<file path="config.mk">
export PLATFORM = ihp-sg13g2
export DESIGN_NAME = pipe_hazard_fwd
export DESIGN_NICKNAME = d
export VERILOG_FILES = /design/src/rtl/pipe_pkg.sv /design/src/rtl/fwd_mux.sv /design/src/rtl/pipe_hazard_fwd.sv
export SDC_FILE = /design/constraint.sdc
export NUM_CORES = 1
export LEC_CHECK = 0
export ABC_CLOCK_PERIOD_IN_PS = 3650
export BUFFER_PORTS_ARGS = -buffer_cell sg13g2_buf_2
export CAP_MARGIN = 10
export CORE_MARGIN = 20
export CORE_UTILIZATION = 35
export DETAILED_ROUTE_END_ITERATION = 7
export PLACE_DENSITY = 0.7
export SETUP_SLACK_MARGIN = 0.1
export SYNTH_ARGS = -nofsm -noshare
export SYNTH_HDL_FRONTEND = slang
export SYNTH_HIERARCHICAL = 1
export SYNTH_SLANG_ARGS = --single-unit
</file>
<file path="constraint.sdc">
create_clock -name i_clk -period 3.65 [get_ports i_clk]
set_clock_uncertainty 0.05 [all_clocks]
set_input_delay 0.5475 -clock i_clk [delete_from_list [all_inputs] [get_ports i_clk]]
set_output_delay 0.5475 -clock i_clk [all_outputs]
set_load 0.005 [all_outputs]
</file>
<file path="src/rtl/pipe_pkg.sv">
// Shared constants, pipeline tag type and match helpers for the RV32 hazard/forwarding controller.
package pipe_pkg;

   localparam int         XLEN        = 32;
   localparam int         REG_AW      = 5;
   localparam logic [2:0] FWD_SEL_RAW = 3'd0;

   typedef struct packed {
      logic              valid;
      logic              we;
      logic              is_load;
      logic [REG_AW-1:0] rd;
   } pipe_tag_t;

   // x0 is hard-wired zero, so a source index of 0 never matches a producer.
   function automatic logic rs_match(input logic [REG_AW-1:0] rd, input logic [REG_AW-1:0] rs);
      return (rd == rs) && (rs != '0);
   endfunction

   function automatic logic load_hit(input pipe_tag_t t,
                                     input logic [REG_AW-1:0] rs1,
                                     input logic [REG_AW-1:0] rs2);
      return t.valid && t.we && t.is_load && (t.rd != '0) && ((t.rd == rs1) || (t.rd == rs2));
   endfunction

endpackage

</file>
<file path="src/rtl/fwd_mux.sv">
// Priority operand select for one EX source: the youngest tracked stage that writes rs wins.
module fwd_mux #(
   parameter int XLEN      = 32,
   parameter int REG_AW    = 5,
   parameter int FWD_DEPTH = 3
) (
   input  logic [REG_AW-1:0]           i_rs,
   input  logic [XLEN-1:0]             i_raw,
   input  logic [FWD_DEPTH-1:0]        i_vld,
   input  logic [FWD_DEPTH*REG_AW-1:0] i_rd,
   input  logic [FWD_DEPTH*XLEN-1:0]   i_stage_res,
   output logic [2:0]                  o_sel,
   output logic [XLEN-1:0]             o_data
);
   import pipe_pkg::*;

   // Walk oldest to youngest so the last hit (nearest stage) overrides.
   always_comb begin
      o_sel  = FWD_SEL_RAW;
      o_data = i_raw;
      for (int k = FWD_DEPTH; k >= 1; k--) begin
         if (i_vld[k-1] && rs_match(i_rd[(k-1)*REG_AW +: REG_AW], i_rs)) begin
            o_sel  = 3'(k);
            o_data = i_stage_res[k*XLEN-1 -: XLEN];
         end
      end
   end

endmodule

</file>
<file path="src/rtl/pipe_hazard_fwd.sv">
// Hazard/forwarding controller for the 5-stage RV32 pipeline: operand forwarding, load-use stall, branch squash.
// Build option HAZ_STATS_EN adds saturating stall/flush cycle counters (o_stall_cnt, o_flush_cnt).
module pipe_hazard_fwd #(
   parameter int XLEN       = pipe_pkg::XLEN,
   parameter int REG_AW     = pipe_pkg::REG_AW,
   parameter int FWD_DEPTH  = 3,
   parameter int LOAD_STAGE = 2,
   parameter int BR_FLUSH   = 2
) (
   input  logic                      i_clk,
   input  logic                      i_reset,
   input  logic                      i_id_valid,
   input  logic [REG_AW-1:0]         i_id_rs1,
   input  logic [REG_AW-1:0]         i_id_rs2,
   input  logic [REG_AW-1:0]         i_id_rd,
   input  logic                      i_id_we,
   input  logic                      i_id_is_load,
   input  logic [XLEN-1:0]           i_ex_rs1_raw,
   input  logic [XLEN-1:0]           i_ex_rs2_raw,
   input  logic [FWD_DEPTH*XLEN-1:0] i_stage_res,
   input  logic                      i_br_taken,
   output logic                      o_stall,
   output logic                      o_flush,
   output logic [XLEN-1:0]           o_ex_rs1_fwd,
   output logic [XLEN-1:0]           o_ex_rs2_fwd,
   output logic [2:0]                o_fwd_sel1,
   output logic [2:0]                o_fwd_sel2
`ifdef HAZ_STATS_EN
   ,
   output logic [31:0]               o_stall_cnt,
   output logic [31:0]               o_flush_cnt
`endif
);
   import pipe_pkg::*;

   localparam int CNT_W = 2;

   pipe_tag_t                  r_ex_tag;
   logic [REG_AW-1:0]          r_ex_rs1;
   logic [REG_AW-1:0]          r_ex_rs2;
   pipe_tag_t                  r_trk [FWD_DEPTH];
   logic [CNT_W-1:0]           r_squash_cnt;

   logic                       w_load_use;
   logic                       w_flush;
   logic                       w_capture;
   logic [FWD_DEPTH-1:0]       w_fwd_vld;
   logic [FWD_DEPTH*REG_AW-1:0] w_fwd_rd;

   // A load is unusable until LOAD_STAGE, so it blocks ID from EX and every tracked stage before that.
   always_comb begin
      w_load_use = (LOAD_STAGE >= 2) && load_hit(r_ex_tag, i_id_rs1, i_id_rs2);
      for (int k = 1; k <= LOAD_STAGE - 2 && k <= FWD_DEPTH; k++) begin
         if (load_hit(r_trk[k-1], i_id_rs1, i_id_rs2)) begin
            w_load_use = 1'b1;
         end
      end
      w_load_use = w_load_use & i_id_valid;
   end

   // Squash wins over stall: a wrong-path load never needs its consumer held.
   assign w_flush   = ~i_reset & (i_br_taken | (r_squash_cnt != '0));
   assign o_flush   = w_flush;
   assign o_stall   = ~i_reset & w_load_use & ~w_flush;
   assign w_capture = i_id_valid & ~o_stall & ~w_flush;

   always_comb begin
      w_fwd_vld = '0;
      w_fwd_rd  = '0;
      for (int k = 0; k < FWD_DEPTH; k++) begin
         w_fwd_vld[k]                  = r_trk[k].valid & r_trk[k].we;
         w_fwd_rd[k*REG_AW +: REG_AW]  = r_trk[k].rd;
      end
   end

   // ---- ID -> EX capture, EX -> tracked stages shift, branch squash countdown ----
   always_ff @(posedge i_clk or posedge i_reset) begin
      if (i_reset) begin
         r_ex_tag     <= '0;
         r_squash_cnt <= '0;
         for (int k = 0; k < FWD_DEPTH; k++) begin
            r_trk[k] <= '0;
         end
      end else begin
         if (w_capture) begin
            r_ex_tag.valid   <= 1'b1;
            r_ex_tag.we      <= i_id_we;
            r_ex_tag.is_load <= i_id_is_load;
            r_ex_tag.rd      <= i_id_rd;
         end else begin
            r_ex_tag <= '0;
         end
         r_trk[0] <= r_ex_tag;
         for (int k = 1; k < FWD_DEPTH; k++) begin
            r_trk[k] <= r_trk[k-1];
         end
         if (i_br_taken) begin
            r_squash_cnt <= CNT_W'(BR_FLUSH - 1);
         end else if (r_squash_cnt != '0) begin
            r_squash_cnt <= r_squash_cnt - 1'b1;
         end
      end
   end

   // Source indices are data-path only; bubbles carry x0 so nothing forwards into an empty slot.
   always_ff @(posedge i_clk) begin
      r_ex_rs1 <= w_capture ? i_id_rs1 : '0;
      r_ex_rs2 <= w_capture ? i_id_rs2 : '0;
   end

   // ---- EX operand forwarding ----
   fwd_mux #(
      .XLEN      (XLEN),
      .REG_AW    (REG_AW),
      .FWD_DEPTH (FWD_DEPTH)
   ) u_fwd_rs1 (
      .i_rs        (r_ex_rs1),
      .i_raw       (i_ex_rs1_raw),
      .i_vld       (w_fwd_vld),
      .i_rd        (w_fwd_rd),
      .i_stage_res (i_stage_res),
      .o_sel       (o_fwd_sel1),
      .o_data      (o_ex_rs1_fwd)
   );

   fwd_mux #(
      .XLEN      (XLEN),
      .REG_AW    (REG_AW),
      .FWD_DEPTH (FWD_DEPTH)
   ) u_fwd_rs2 (
      .i_rs        (r_ex_rs2),
      .i_raw       (i_ex_rs2_raw),
      .i_vld       (w_fwd_vld),
      .i_rd        (w_fwd_rd),
      .i_stage_res (i_stage_res),
      .o_sel       (o_fwd_sel2),
      .o_data      (o_ex_rs2_fwd)
   );

`ifdef HAZ_STATS_EN
   function automatic logic [31:0] sat_inc(input logic [31:0] v);
      return (v == '1) ? v : v + 32'd1;
   endfunction

   logic [31:0] r_stall_tot;
   logic [31:0] r_flush_tot;

   always_ff @(posedge i_clk or posedge i_reset) begin
      if (i_reset) begin
         r_stall_tot <= '0;
         r_flush_tot <= '0;
      end else begin
         if (o_stall) r_stall_tot <= sat_inc(r_stall_tot);
         if (o_flush) r_flush_tot <= sat_inc(r_flush_tot);
      end
   end

   assign o_stall_cnt = r_stall_tot;
   assign o_flush_cnt = r_flush_tot;
`endif

endmodule
</file>
# Word level (Yosys, flattened, before mapping)
# Index checks and enable logic that the tools add are counted.
# word_totals
regBits	41
latchBits	0
ram_bits	0
rom_bits	0
inputBits	181
out_inout_bits	72
word_cells	75
memories	0
# op_classes
addsub	1
multipliers	0
div_mod_pow	0
order_cmp	0
n_eq_ne	8
shifts	0
n_mux	15
bitwise_logic	13
reduce_logical	22
# ops
op	count
two-way mux 32 bit	6
== test 5 bit	8
logical AND 1 bit	16
two-way mux 2 bit	8
nonzero test 5 bit	3
AND 1 bit	9
two-way mux 8 bit	1
nonzero test 2 bit	2
NOT 1 bit	3
subtractor 2 x 1 -> 2 bit (second input constant)	1
logical OR 1 bit	1
OR 1 bit	1

# Depth between registers and ports, before layout
# Gate-level depths: netlist of the first run.
# logic_depth
ltp_word	11
depth_mapped	8
ltp_nobuf	5

# Hierarchy
# Netlist of the first run, hierarchy kept.
# by_module_without_submodules
module	instances	cells_per_inst	area_each_um2	seq_area_each_um2
fwd_mux	2	226	2432.0	0.0
pipe_hazard_fwd	1	112	2627.2	2008.5

# Worst setup path before layout of the first run
# Ideal clock, no wire load.
# synth_timing
path_kind	input-to-output
start	input port i_reset
end	output port o_stall
arrival_time_ns	1.430
required_ns	3.053
setup_slack_ns	1.623
path_stages	4
n_path_buf	0
path_cell_list	inv_1 nand4_1 or3_1 nor2_1
# synth_via
elab_chain_len	4
elab_cells_between_ends	5
classes_between	bitwise (5)
# synth_lines
element	line	source
from (decl)	pipe_hazard_fwd.sv:11	input logic i_reset,
NOT 1 bit (*)	pipe_hazard_fwd.sv:62, pipe_hazard_fwd.sv:64	
AND 1 bit	pipe_hazard_fwd.sv:62	assign w_flush = ~i_reset & (i_br_taken | (r_squash_cnt != '0));
NOT 1 bit	pipe_hazard_fwd.sv:64	assign o_stall = ~i_reset & w_load_use & ~w_flush;
AND 1 bit (*)	pipe_hazard_fwd.sv:64	
to (decl)	pipe_hazard_fwd.sv:22	output logic o_stall,
# Every way passes the cells marked *; elsewhere a longest branch is shown, timed or not.

# Final worst setup path of the first run
# layout_timing
start	register r_ex_rs1[2]
end	output port o_ex_rs1_fwd[3]
# layout_via
elab_chain_len	6
elab_cells_between_ends	13
classes_between	eq/ne (3); mux (3); reduce/logical (7)
# layout_lines
element	line	source
from (decl)	pipe_hazard_fwd.sv:39	logic [REG_AW-1:0] r_ex_rs1;
from (signal assigned)	pipe_hazard_fwd.sv:107	r_ex_rs1 <= w_capture ? i_id_rs1 : '0;
== test 5 bit or nonzero test 5 bit (tied branches)	pipe_pkg.sv:17	return (rd == rs) && (rs != '0);
logical AND 1 bit	pipe_pkg.sv:17	
logical AND 1 bit	fwd_mux.sv:22	if (i_vld[k-1] && rs_match(i_rd[(k-1)*REG_AW +: REG_AW], i_rs)) begin
two-way mux 32 bit (2 in a row)	fwd_mux.sv:22	
two-way mux 32 bit (*)	fwd_mux.sv:22	
to (decl)	pipe_hazard_fwd.sv:24	output logic [XLEN-1:0] o_ex_rs1_fwd,
# Marked as above.

==> results.yml, run 1 <==
synthesis:
  synth_simple_gate_area_share_pct: 29.2
  muxShareOfSynthArea_pct: 0
  syn_avg_cell_area_um2: 13.3
  synth_xor_xnor_area_share_pct: 6.59
  syn_area_mm2: 0.00749
  synth-compound-area-share_pct: 23.6
  synth_cells: 564
  synth_comb_area_leader: "simple AND/OR/NAND/NOR gates"
  yosysWarnings: 5
  ys_seq_area_share_pct: 26.8
  synth_seq_cells: 41
  ys_types: 31
status:
  status: "completed"
floorplan:
  tap_cells: 0
  row_count: 38
  io_pins: 253
  die_h_um: 186
  dieArea_mm2: 0.0347
  start_util_pct: 35.8
  dieWidth_um: 186
  fp.coreArea_mm2: 0.0210
route:
  drt_iter0_drc: 373
  wl_metal3_mm: 12.5
  routed.top_layer: "Metal4"
  wirelength_mm: 24.7
  wl_metal4_um: 656
  ant_nets: 0
  via_per_inst: 5.75
  remaining_drc_errors: 0
  firstDrtPassIters: 5
  wire_per_inst_um: 29.0
  wl_metal2_mm: 11.6
  vias: 4906
sta:
  setup_violations: 0
  drv_slew: 0
  clock.fmax_mhz: 376
  drv_fanout: 0
  hold_violations: 0
  worst_pin_slew_ns: 0.355
  fin_tns_setup_ns: 0
  rsz0062_at_grt: "false"
  layout_worst_path_cycle_share_pct: 72.9
  fin_crit_ns: 2.66
  slew_headroom_pct: 85.8
setup_path:
  crit_type: "reg2out"
  cp_data_arrival_time_ns: 2.06
  cp-end-kind: "output port"
  cp_data_required_time_ns: 3.05
  crit_start: "r_ex_rs1[2]"
  r2r-start: "r_ex_tag[0]"
  start_kind: "register"
  path_max_fanout: 8
place:
  place_inst: 837
  gp_congestion: 0.575
  post-dp-hpwl_mm: 21.6
  place_area_mm2: 0.00946
  numPortBuffers: 250
clock_tree:
  cts_tree: "done"
  hold_buffers: 0
  cts-root-buf: "buf_8"
  cts_max_path_buffers: 2
  clock_latency_ns: 0.17
  postCtsSetupRepairBufs: 0
  cts_buffers: 9
  cts.clk_slew.worst_paths_ns: 0.03
  cts_resized: 0
  h-tree-depth: 3
  cts.sinks: 41
grt:
  grt_start_max_net_pins: 9
  antenna_found_initial: 0
  grt_pass1_vias: 5140
  grt_use_total_pct: 9.02
  grt_first_pass_wirelength_mm: 35.6
  grt-ovfl-total: 0
finish:
  layout_common_cells: "buf_2 (250), nor2_1 (141), and2_1 (73), buf_1 (70), a221oi_1 (64)"
  final_core_util_pct: 46.3
  final_area_mm2: 0.00971
  drive_gt1_share_pct: 31.7
  diodes: 0
  final_common_cell: "buf_2"
  area_delta_synth_final_pct: 29.6
  stdcell_count: 853
  layout.nets: 1029
power_and_ir_drop:
  max-vdd-ir-drop_v: 0.00200
  p_per_area_mw_per_mm2: 126
  cellLeakagePower_nw: 744
hold_path:
  min_from: "r_trk[23]"
  hold_class: "reg2reg"
run:
  drv_cap: 0
-- through the flow --
step / setup slack, ns / hold slack, ns / power, mW
5_1_grt: 0.769 / 0.155 / 1.27
3_5_place_dp: 1.16 / 0.146 / 0.926
4_1_cts: 0.975 / 0.154 / 1.23
6_report: 0.988 / 0.152 / 1.23
3_3_place_gp: 1.19 / 0.144 / 0.925
2_1_floorplan: 1.62 / 0.142 / 0.789
-- report_power, final --
group	switching, mW	internal (mW)	total, mW
Clock	0.117	0.187	0.304
Combinational	0.128	0.151	0.279
Sequential	0.0135	0.632	0.645
-- synth_stat cells --
cell type	number	share of area [%]
nand2_1	8	0.78
or3_1	1	0.17
nor2_2	2	0.29
nor2b_2	2	0.34
nand4_1	3	0.44
and2_1	73	8.8
xnor2_1	8	1.6
nor4_1	1	0.15
buf_2	22	2.7
inv_1	26	1.9
o21ai_1	18	2.2
a22oi_1	61	8.8
buf_1	12	1.2
a21o_1	1	0.17
a221oi_1	64	12
nor3_1	3	0.36
nor3_2	5	1.1
tiehi	1	0.097
nor2b_1	1	0.12
buf_16	6	3.6
nand3b_1	2	0.34
nand3_1	4	0.48
nor2_1	141	14
xor2_1	26	5.0
buf_8	9	2.8
buf_4	7	1.4
and3_1	2	0.34
nor4_2	2	0.58
or2_1	10	1.2
dfrbpq_1	41	27
tielo	2	0.19
-- area by class of cell --
type / instances / area [µm²]
Multi-Input combinational cell: 438 / 4450
Fill cell: 1367 / 11200
Inverter: 26 / 142
Clock inverter: 7 / 38.1
Tie cell: 12 / 87.1
Clock buffer: 9 / 212
Sequential cell: 41 / 2010
Timing Repair Buffer: 320 / 2780
-- cells by family (layout without fill, tap and decap cells) --
logic type	after synthesis	in the layout
AOI/OAI and AO/OA	144	144
buffers and inverters	82	362
other	3	12
xor gates and xnor gates	34	34
DFF	41	41
and+or+nand+nor	260	260
-- registers in the layout, summed over array words and instances (netlist names) --
| name | cells |
|---|---|
| r_ex_tag | 8 |
| r_trk | 21 |
| r_ex_rs1 | 5 |
| r_squash_cnt | 2 |
| r_ex_rs2 | 5 |
-- final timing paths --
kind / end / slack, ns / cells after the start
max in group asynchronous: r_trk[0] / 2.41 / 4
worst min-delay path: r_trk[15] / 0.15 / 0
worst max register to register: r_ex_rs2[0] / 2.41 / 6
min in group asynchronous: r_squash_cnt[0] / 0.62 / 2
worst min register to register: r_trk[15] / 0.15 / 0
worst max-delay path: o_ex_rs1_fwd[3] / 0.99 / 9
-- layer usage --
metal / track usage, % / vias up
Metal1: - / 2578
Metal2: 19.9 / 2206
Metal3: 16.2 / 122
Metal4: 0.380 / 0
Metal5: 0 / -
-- worst max-delay path, stage by stage, from the launching register on --
cell	delay (ns)
dfrbpq_1	0.22
xor2_1	0.13
nor3_2	0.12
nand4_1	0.34
and2_1	0.22
buf_1	0.17
buf_1	0.19
buf_1	0.19
a221oi_1	0.19
buf_2	0.12
Note: power is estimated with default switching activity, not from simulation.
==> run 2, diff against run 1 <==
--- a/config.mk
+++ b/config.mk
@@ -5,13 +5,14 @@
 export SDC_FILE = /design/constraint.sdc
 export NUM_CORES = 1
 export LEC_CHECK = 0
-export ABC_CLOCK_PERIOD_IN_PS = 3650
+export ABC_AREA = 1
+export ABC_CLOCK_PERIOD_IN_PS = 2200
 export BUFFER_PORTS_ARGS = -buffer_cell sg13g2_buf_2
 export CAP_MARGIN = 10
 export CORE_MARGIN = 20
 export CORE_UTILIZATION = 35
 export DETAILED_ROUTE_END_ITERATION = 7
-export PLACE_DENSITY = 0.7
+export PLACE_DENSITY = 0.69
 export SETUP_SLACK_MARGIN = 0.1
 export SYNTH_ARGS = -nofsm -noshare
 export SYNTH_HDL_FRONTEND = slang
==> constraint.sdc (replaced) <==
create_clock -name i_clk -period 2.2 [get_ports i_clk]
set_clock_uncertainty 0.05 [all_clocks]
set_input_delay 0.33 -clock i_clk [delete_from_list [all_inputs] [get_ports i_clk]]
set_output_delay 0.33 -clock i_clk [all_outputs]
set_load 0.005 [all_outputs]
==> results.yml, run 2 <==
status:
  status: "completed"
grt:
  grt_pass1_vias: 6081
  grt_use_total_pct: 8.74
  grt_start_max_net_pins: 9
  grt_first_pass_wirelength_mm: 42.1
  antenna_found_initial: 0
  grt-ovfl-total: 0
power_and_ir_drop:
  p_int_mw: 1.58
  clockPowerShare_pct: 24.7
  p_per_area_mw_per_mm2: 175
  cellLeakagePower_nw: 934
  pwr-share-seq_pct: 53.4
  p_sw_share_pct: 21.3
  max-vdd-ir-drop_v: 0.00619
  combPwrFrac_pct: 21.9
  switchingPower_mw: 0.429
sta:
  slew_headroom_pct: 90.3
  fin_tns_setup_ns: 0
  fin_crit_ns: 1.95
  clock.fmax_mhz: 514
  setup_violations: 0
  finalWorstSetupSlack_ns: 0.254
  layout_worst_path_cycle_share_pct: 88.5
  rsz0062_at_grt: "true"
  worst_pin_slew_ns: 0.243
  hold_violations: 0
  drv_fanout: 0
  drv_slew: 0
route:
  ant_nets: 0
  wire_per_inst_um: 23.8
  via_per_inst: 5.18
  vias: 6161
  drt_iter0_drc: 208
  remaining_drc_errors: 0
  wirelength_mm: 28.3
  firstDrtPassIters: 4
clock_tree:
  clock_latency_ns: 0.17
  cts_tree: "done"
  cts.sinks: 41
  cts.clk_slew.worst_paths_ns: 0.03
  cts_max_path_buffers: 2
  hold_buffers: 0
  cts_buffers: 9
  cts-root-buf: "buf_8"
  h-tree-depth: 3
finish:
  reg_top3: "r_trk x21, r_ex_tag x8"
  final_common_cell: "buf_2"
  area_delta_synth_final_pct: 23.7
  drive_gt1_share_pct: 26.6
  diodes: 0
  layout_common_cells: "buf_2 (261), nand3_1 (199), nand2_1 (183), inv_1 (168), nor2_1 (135)"
  layout.nets: 1366
  largest_reg_flops: 21
  fillerInstances: 1734
  regMostFlops: "r_trk"
hold_path:
  min_from: "r_trk[23]"
  min_path_cells: 0
  hold_class: "reg2reg"
  hold_end: "r_trk[15]"
synthesis:
  synth_seq_cells: 41
  yosys.cell_count.top_type: "nand3_1"
  syn_area_mm2: 0.00933
  synth_top_area_share_pct: 21.5
  ys.flop_type: "dfrbpq_1"
  yosysTopAreaCell: "dfrbpq_1"
  ys_types: 26
  synth_area_leaders: "dfrbpq_1 (22%), nand3_1 (19%), nand2_1 (14%)"
  synth_commonest_cells: "nand3_1 (199), nand2_1 (183), inv_1 (161)"
  ys_seq_area_share_pct: 21.5
  syn_avg_cell_area_um2: 10.5
  synth_cells: 885
  yosysWarnings: 5
setup_path:
  r2r-start: "r_ex_tag[0]"
  crit_path_top_delay_cell: "dfrbpq_1"
  cp-end-kind: "output port"
  crit_start: "r_ex_rs2[3]"
  reg2reg_slack_ns: 1.07
  path_cells: "nor2_2 -> nor2b_2 -> nor2_2 -> nand2_2 -> buf_1 -> buf_1 -> buf_1 -> nand3_1 -> nand3_1 -> nand2_1 -> buf_2"
  cp_data_arrival_time_ns: 1.57
  reg2reg_depth: 9
  start_kind: "register"
  path_delay_family: "simple AND/OR/NAND/NOR gates"
  cp_data_required_time_ns: 1.82
  r2r_end: "r_ex_rs1[2]"
  crit_top_cell: "buf_1"
  slowest_delay_ns: 0.25
  crit_buf_inv: 4
  crit_type: "reg2out"
  path_max_fanout: 8
place:
  numPortBuffers: 250
  post-dp-hpwl_mm: 25.0
  gp_congestion: 0.646
  place_ws_ns: 0.407
floorplan:
  dieWidth_um: 203
  row_count: 42
  start_util_pct: 36.1
  fp.coreArea_mm2: 0.0258
  die_h_um: 203
  io_pins: 253
  dieArea_mm2: 0.0413
  tap_cells: 0
run:
  drv_cap: 0
==> run 2: cell types whose count changed in the layout (fill, tap and decap cells not counted), moves of 11 or more <==
cell	change
a221oi_1	-64
a22oi_1	-61
nor2b_1	+17
buf_2	+11
xnor2_1	+15
inv_1	+135
nand2_1	+175
nor2_2	+20
and2_1	-71
xor2_1	-19
o21ai_1	-13
nand3_1	+195
==> run 2: routing by layer <==
layer   vias up  track usage [%]  wire (µm)
Metal1     3298                -          -
Metal3      113             14.9      13400
Metal2     2747             20.5      14000
Metal5        -                0          6
Metal4        3            0.149        822
==> run 2: worst max path at each step <==
stage | end | cells after the start
6_report | o_ex_rs2_fwd[24] | 11
5_1_grt | o_ex_rs1_fwd[23] | 14
4_1_cts | o_ex_rs1_fwd[3] | 11
3_5_place_dp | o_ex_rs1_fwd[3] | 11
3_3_place_gp | o_ex_rs1_fwd[3] | 10
2_1_floorplan | o_ex_rs1_fwd[21] | 10
==> run 2: cell families (layout without fill, tap and decap cells) <==
logic type	count (synthesis)	after routing	synth area share, %
DFF	41	41	21.5
AOI/OAI and AO/OA	14	14	1.48
xor gates and xnor gates	30	30	4.67
and+or+nand+nor	579	579	51.0
buffers and inverters	218	514	21.1
other	3	12	0.233
==> run 2: area by class of cell <==
cell class	instances	area, µm²	share of cell area [%]
Clock buffer	9	212	1.84
Tie cell	12	87.1	0.755
Clock inverter	7	38.1	0.330
Inverter	165	913	7.91
Timing Repair Buffer	333	2950	25.5
Sequential cell	41	2010	17.4
Multi-Input combinational cell	623	5330	46.2
==> run 2: stage by stage <==
step / utilization (%) / cell area (µm²) / hold slack, ns / power (mW) / instances
detailed placement: 43.7 / 11300 / 0.146 / 1.52 / 1173
global route: 44.7 / 11500 / 0.161 / 2.10 / 1190
finish: 44.7 / 11500 / 0.152 / 2.01 / 1190
floorplan: - / 9390 / 0.143 / 1.29 / 894
CTS: 44.6 / 11500 / 0.153 / 2.02 / 1189
global placement: 43.7 / 11300 / 0.144 / 1.52 / 1173
==> run 2: power by group through the flow <==
stage	clock, mW	sequential (mW)	combinational [mW]
floorplan	0	1.08	0.214
detailed placement	0	1.08	0.436
finish	0.498	1.08	0.441
global placement	0	1.08	0.434
CTS	0.508	1.08	0.439
global route	0.536	1.08	0.485
==> run 2: timing repair <==
action,in CTS,in global routing
setup buffers,0,1
endpoints found under the setup margin,0,4
gates resized for setup,0,2
==> run 3, diff against run 2 <==
--- a/config.mk
+++ b/config.mk
@@ -5,15 +5,15 @@
 export SDC_FILE = /design/constraint.sdc
 export NUM_CORES = 1
 export LEC_CHECK = 0
-export ABC_AREA = 1
 export ABC_CLOCK_PERIOD_IN_PS = 2200
 export BUFFER_PORTS_ARGS = -buffer_cell sg13g2_buf_2
 export CAP_MARGIN = 10
 export CORE_MARGIN = 20
 export CORE_UTILIZATION = 35
 export DETAILED_ROUTE_END_ITERATION = 7
-export PLACE_DENSITY = 0.69
+export PLACE_DENSITY = 0.72
 export SETUP_SLACK_MARGIN = 0.1
+export SLEW_MARGIN = 40
 export SYNTH_ARGS = -nofsm -noshare
 export SYNTH_HDL_FRONTEND = slang
 export SYNTH_HIERARCHICAL = 1
==> results.yml, run 3 (same netlist as run 1, synthesis figures left out) <==
status:
  status: "completed"
clock_tree:
  cts_max_path_buffers: 2
  hold_buffers: 0
  clock_latency_ns: 0.17
  cts.sinks: 41
  cts.clk_slew.worst_paths_ns: 0.03
  cts-root-buf: "buf_8"
  cts_tree: "done"
  h-tree-depth: 3
  cts_buffers: 9
finish:
  largest_reg_flops: 21
  regMostFlops: "r_trk"
  layout.nets: 1041
  final_area_mm2: 0.00984
  fillerInstances: 1304
  reg_top3: "r_trk x21, r_ex_tag x8"
  final_common_cell: "buf_2"
  diodes: 0
  layout_common_cells: "buf_2 (264), nor2_1 (141), and2_1 (73), buf_1 (66), a221oi_1 (64)"
  area_delta_synth_final_pct: 31.3
  drive_gt1_share_pct: 33.1
floorplan:
  fp.coreArea_mm2: 0.0210
  row_count: 38
  start_util_pct: 35.8
  io_pins: 253
  die_h_um: 186
  dieWidth_um: 186
  tap_cells: 0
  dieArea_mm2: 0.0347
route:
  drt_iter0_drc: 391
  vias: 5109
  wl_metal4_um: 744
  firstDrtPassIters: 5
  ant_nets: 0
  remaining_drc_errors: 0
  wirelength_mm: 24.7
  wl_metal3_mm: 12.5
  wire_per_inst_um: 28.6
  via_per_inst: 5.91
  wl_metal2_mm: 11.4
sta:
  hold_violations: 0
  worst_pin_slew_ns: 0.258
  fin_tns_setup_ns: 0
  drv_slew: 0
  setup_violations: 0
  rsz0062_at_grt: "true"
  drv_fanout: 0
  layout_worst_path_cycle_share_pct: 89.7
  slew_headroom_pct: 89.7
  fin_crit_ns: 1.97
  clock.fmax_mhz: 507
setup_path:
  reg2reg_slack_ns: 0.92
  cp_data_arrival_time_ns: 1.59
  r2r_end: "r_ex_rs1[2]"
  reg2reg_depth: 6
  crit_start: "r_ex_rs1[2]"
  path_max_fanout: 8
  crit_type: "reg2out"
  cp_data_required_time_ns: 1.82
  critPathCapture: "o_ex_rs1_fwd[0]"
  r2r-start: "r_ex_tag[2]"
  cp-end-kind: "output port"
  start_kind: "register"
place:
  post-dp-hpwl_mm: 21.6
  numPortBuffers: 250
  gp_congestion: 0.557
  place_area_mm2: 0.00955
grt:
  grt_first_pass_wirelength_mm: 35.0
  grt_pass1_vias: 5035
  grt_use_total_pct: 8.84
  antenna_found_initial: 0
  grt_start_max_net_pins: 9
  grt-ovfl-total: 0
power_and_ir_drop:
  cellLeakagePower_nw: 748
  max-vdd-ir-drop_v: 0.00420
  p_per_area_mw_per_mm2: 207
run:
  drv_cap: 0
hold_path:
  min_from: "r_trk[23]"
  hold_class: "reg2reg"
-- run 3: changes by cell type in the layout (fill, tap and decap cells not counted), sizes merged, moves of 13 or more --
| cell | delta |
|---|---|
| xor2 | +19 |
| o21ai | +13 |
| nand2 | -185 |
| nand3 | -195 |
| a22oi | +61 |
| nor2 | -14 |
| and2 | +71 |
| inv | -139 |
| a221oi | +64 |
| xnor2 | -15 |
| nor2b | -20 |
-- run 3: final cells by class --
class / instances / area, µm² / area share, %
clock buffer: 9 / 212 / 2.16
clock inverter: 7 / 38.1 / 0.387
inverter: 26 / 142 / 1.44
multi-input combinational: 438 / 4450 / 45.2
sequential: 41 / 2010 / 20.4
tie: 12 / 87.1 / 0.885
timing repair buffer: 332 / 2900 / 29.5
-- run 3: worst min path at each step --
stage | slack, ns | cells after the start | to
after floorplan | 0.14 | 0 | r_trk[14]
after global placement | 0.14 | 0 | r_trk[7]
after detailed placement | 0.14 | 0 | r_trk[14]
after CTS | 0.15 | 0 | r_trk[15]
after global routing | 0.16 | 0 | r_trk[15]
final | 0.15 | 0 | r_trk[15]
-- run 3: worst max-delay path, stage by stage, from the launching register on --
cell      delay [ns]
dfrbpq_1        0.23
nor4_2          0.23
o21ai_1         0.13
nand3b_1        0.08
buf_1           0.14
buf_1           0.19
a22oi_1         0.13
a221oi_1        0.18
buf_2           0.12
-- run 3: what timing repair did --
action | 4_1_cts | 5_1_grt
gates resized for setup | 0 | 6
setup buffers | 0 | 4
setup endpoints to repair | 0 | 28
-- run 3: power breakdown --
part           internal (mW)  switching (mW)  total [mW]
Combinational          0.252           0.212       0.464
Sequential              1.05          0.0227        1.07
Clock                  0.310           0.189       0.500
Total                   1.61           0.424        2.04
-- run 3: layer usage --
metal	track usage, %	vias to the layer above	part of all wire (%)
Metal1	-	2605	-
Metal2	19.8	2349	46
Metal3	15.9	151	51
Metal4	0	4	3.0
Metal5	0	-	0.14
-- run 3: stage by stage --
stage          power (mW)  utilization [%]  hold WS, ns  cells  setup slack (ns)
2_1_floorplan        1.31                -        0.142    573             0.562
3_3_place_gp         1.53             45.6        0.144    845             0.340
3_5_place_dp         1.54             45.6        0.144    845             0.295
4_1_cts              2.04             46.8        0.153    861             0.103
5_1_grt              2.11             46.9        0.158    865            0.0757
6_report             2.04             46.9        0.151    865             0.227
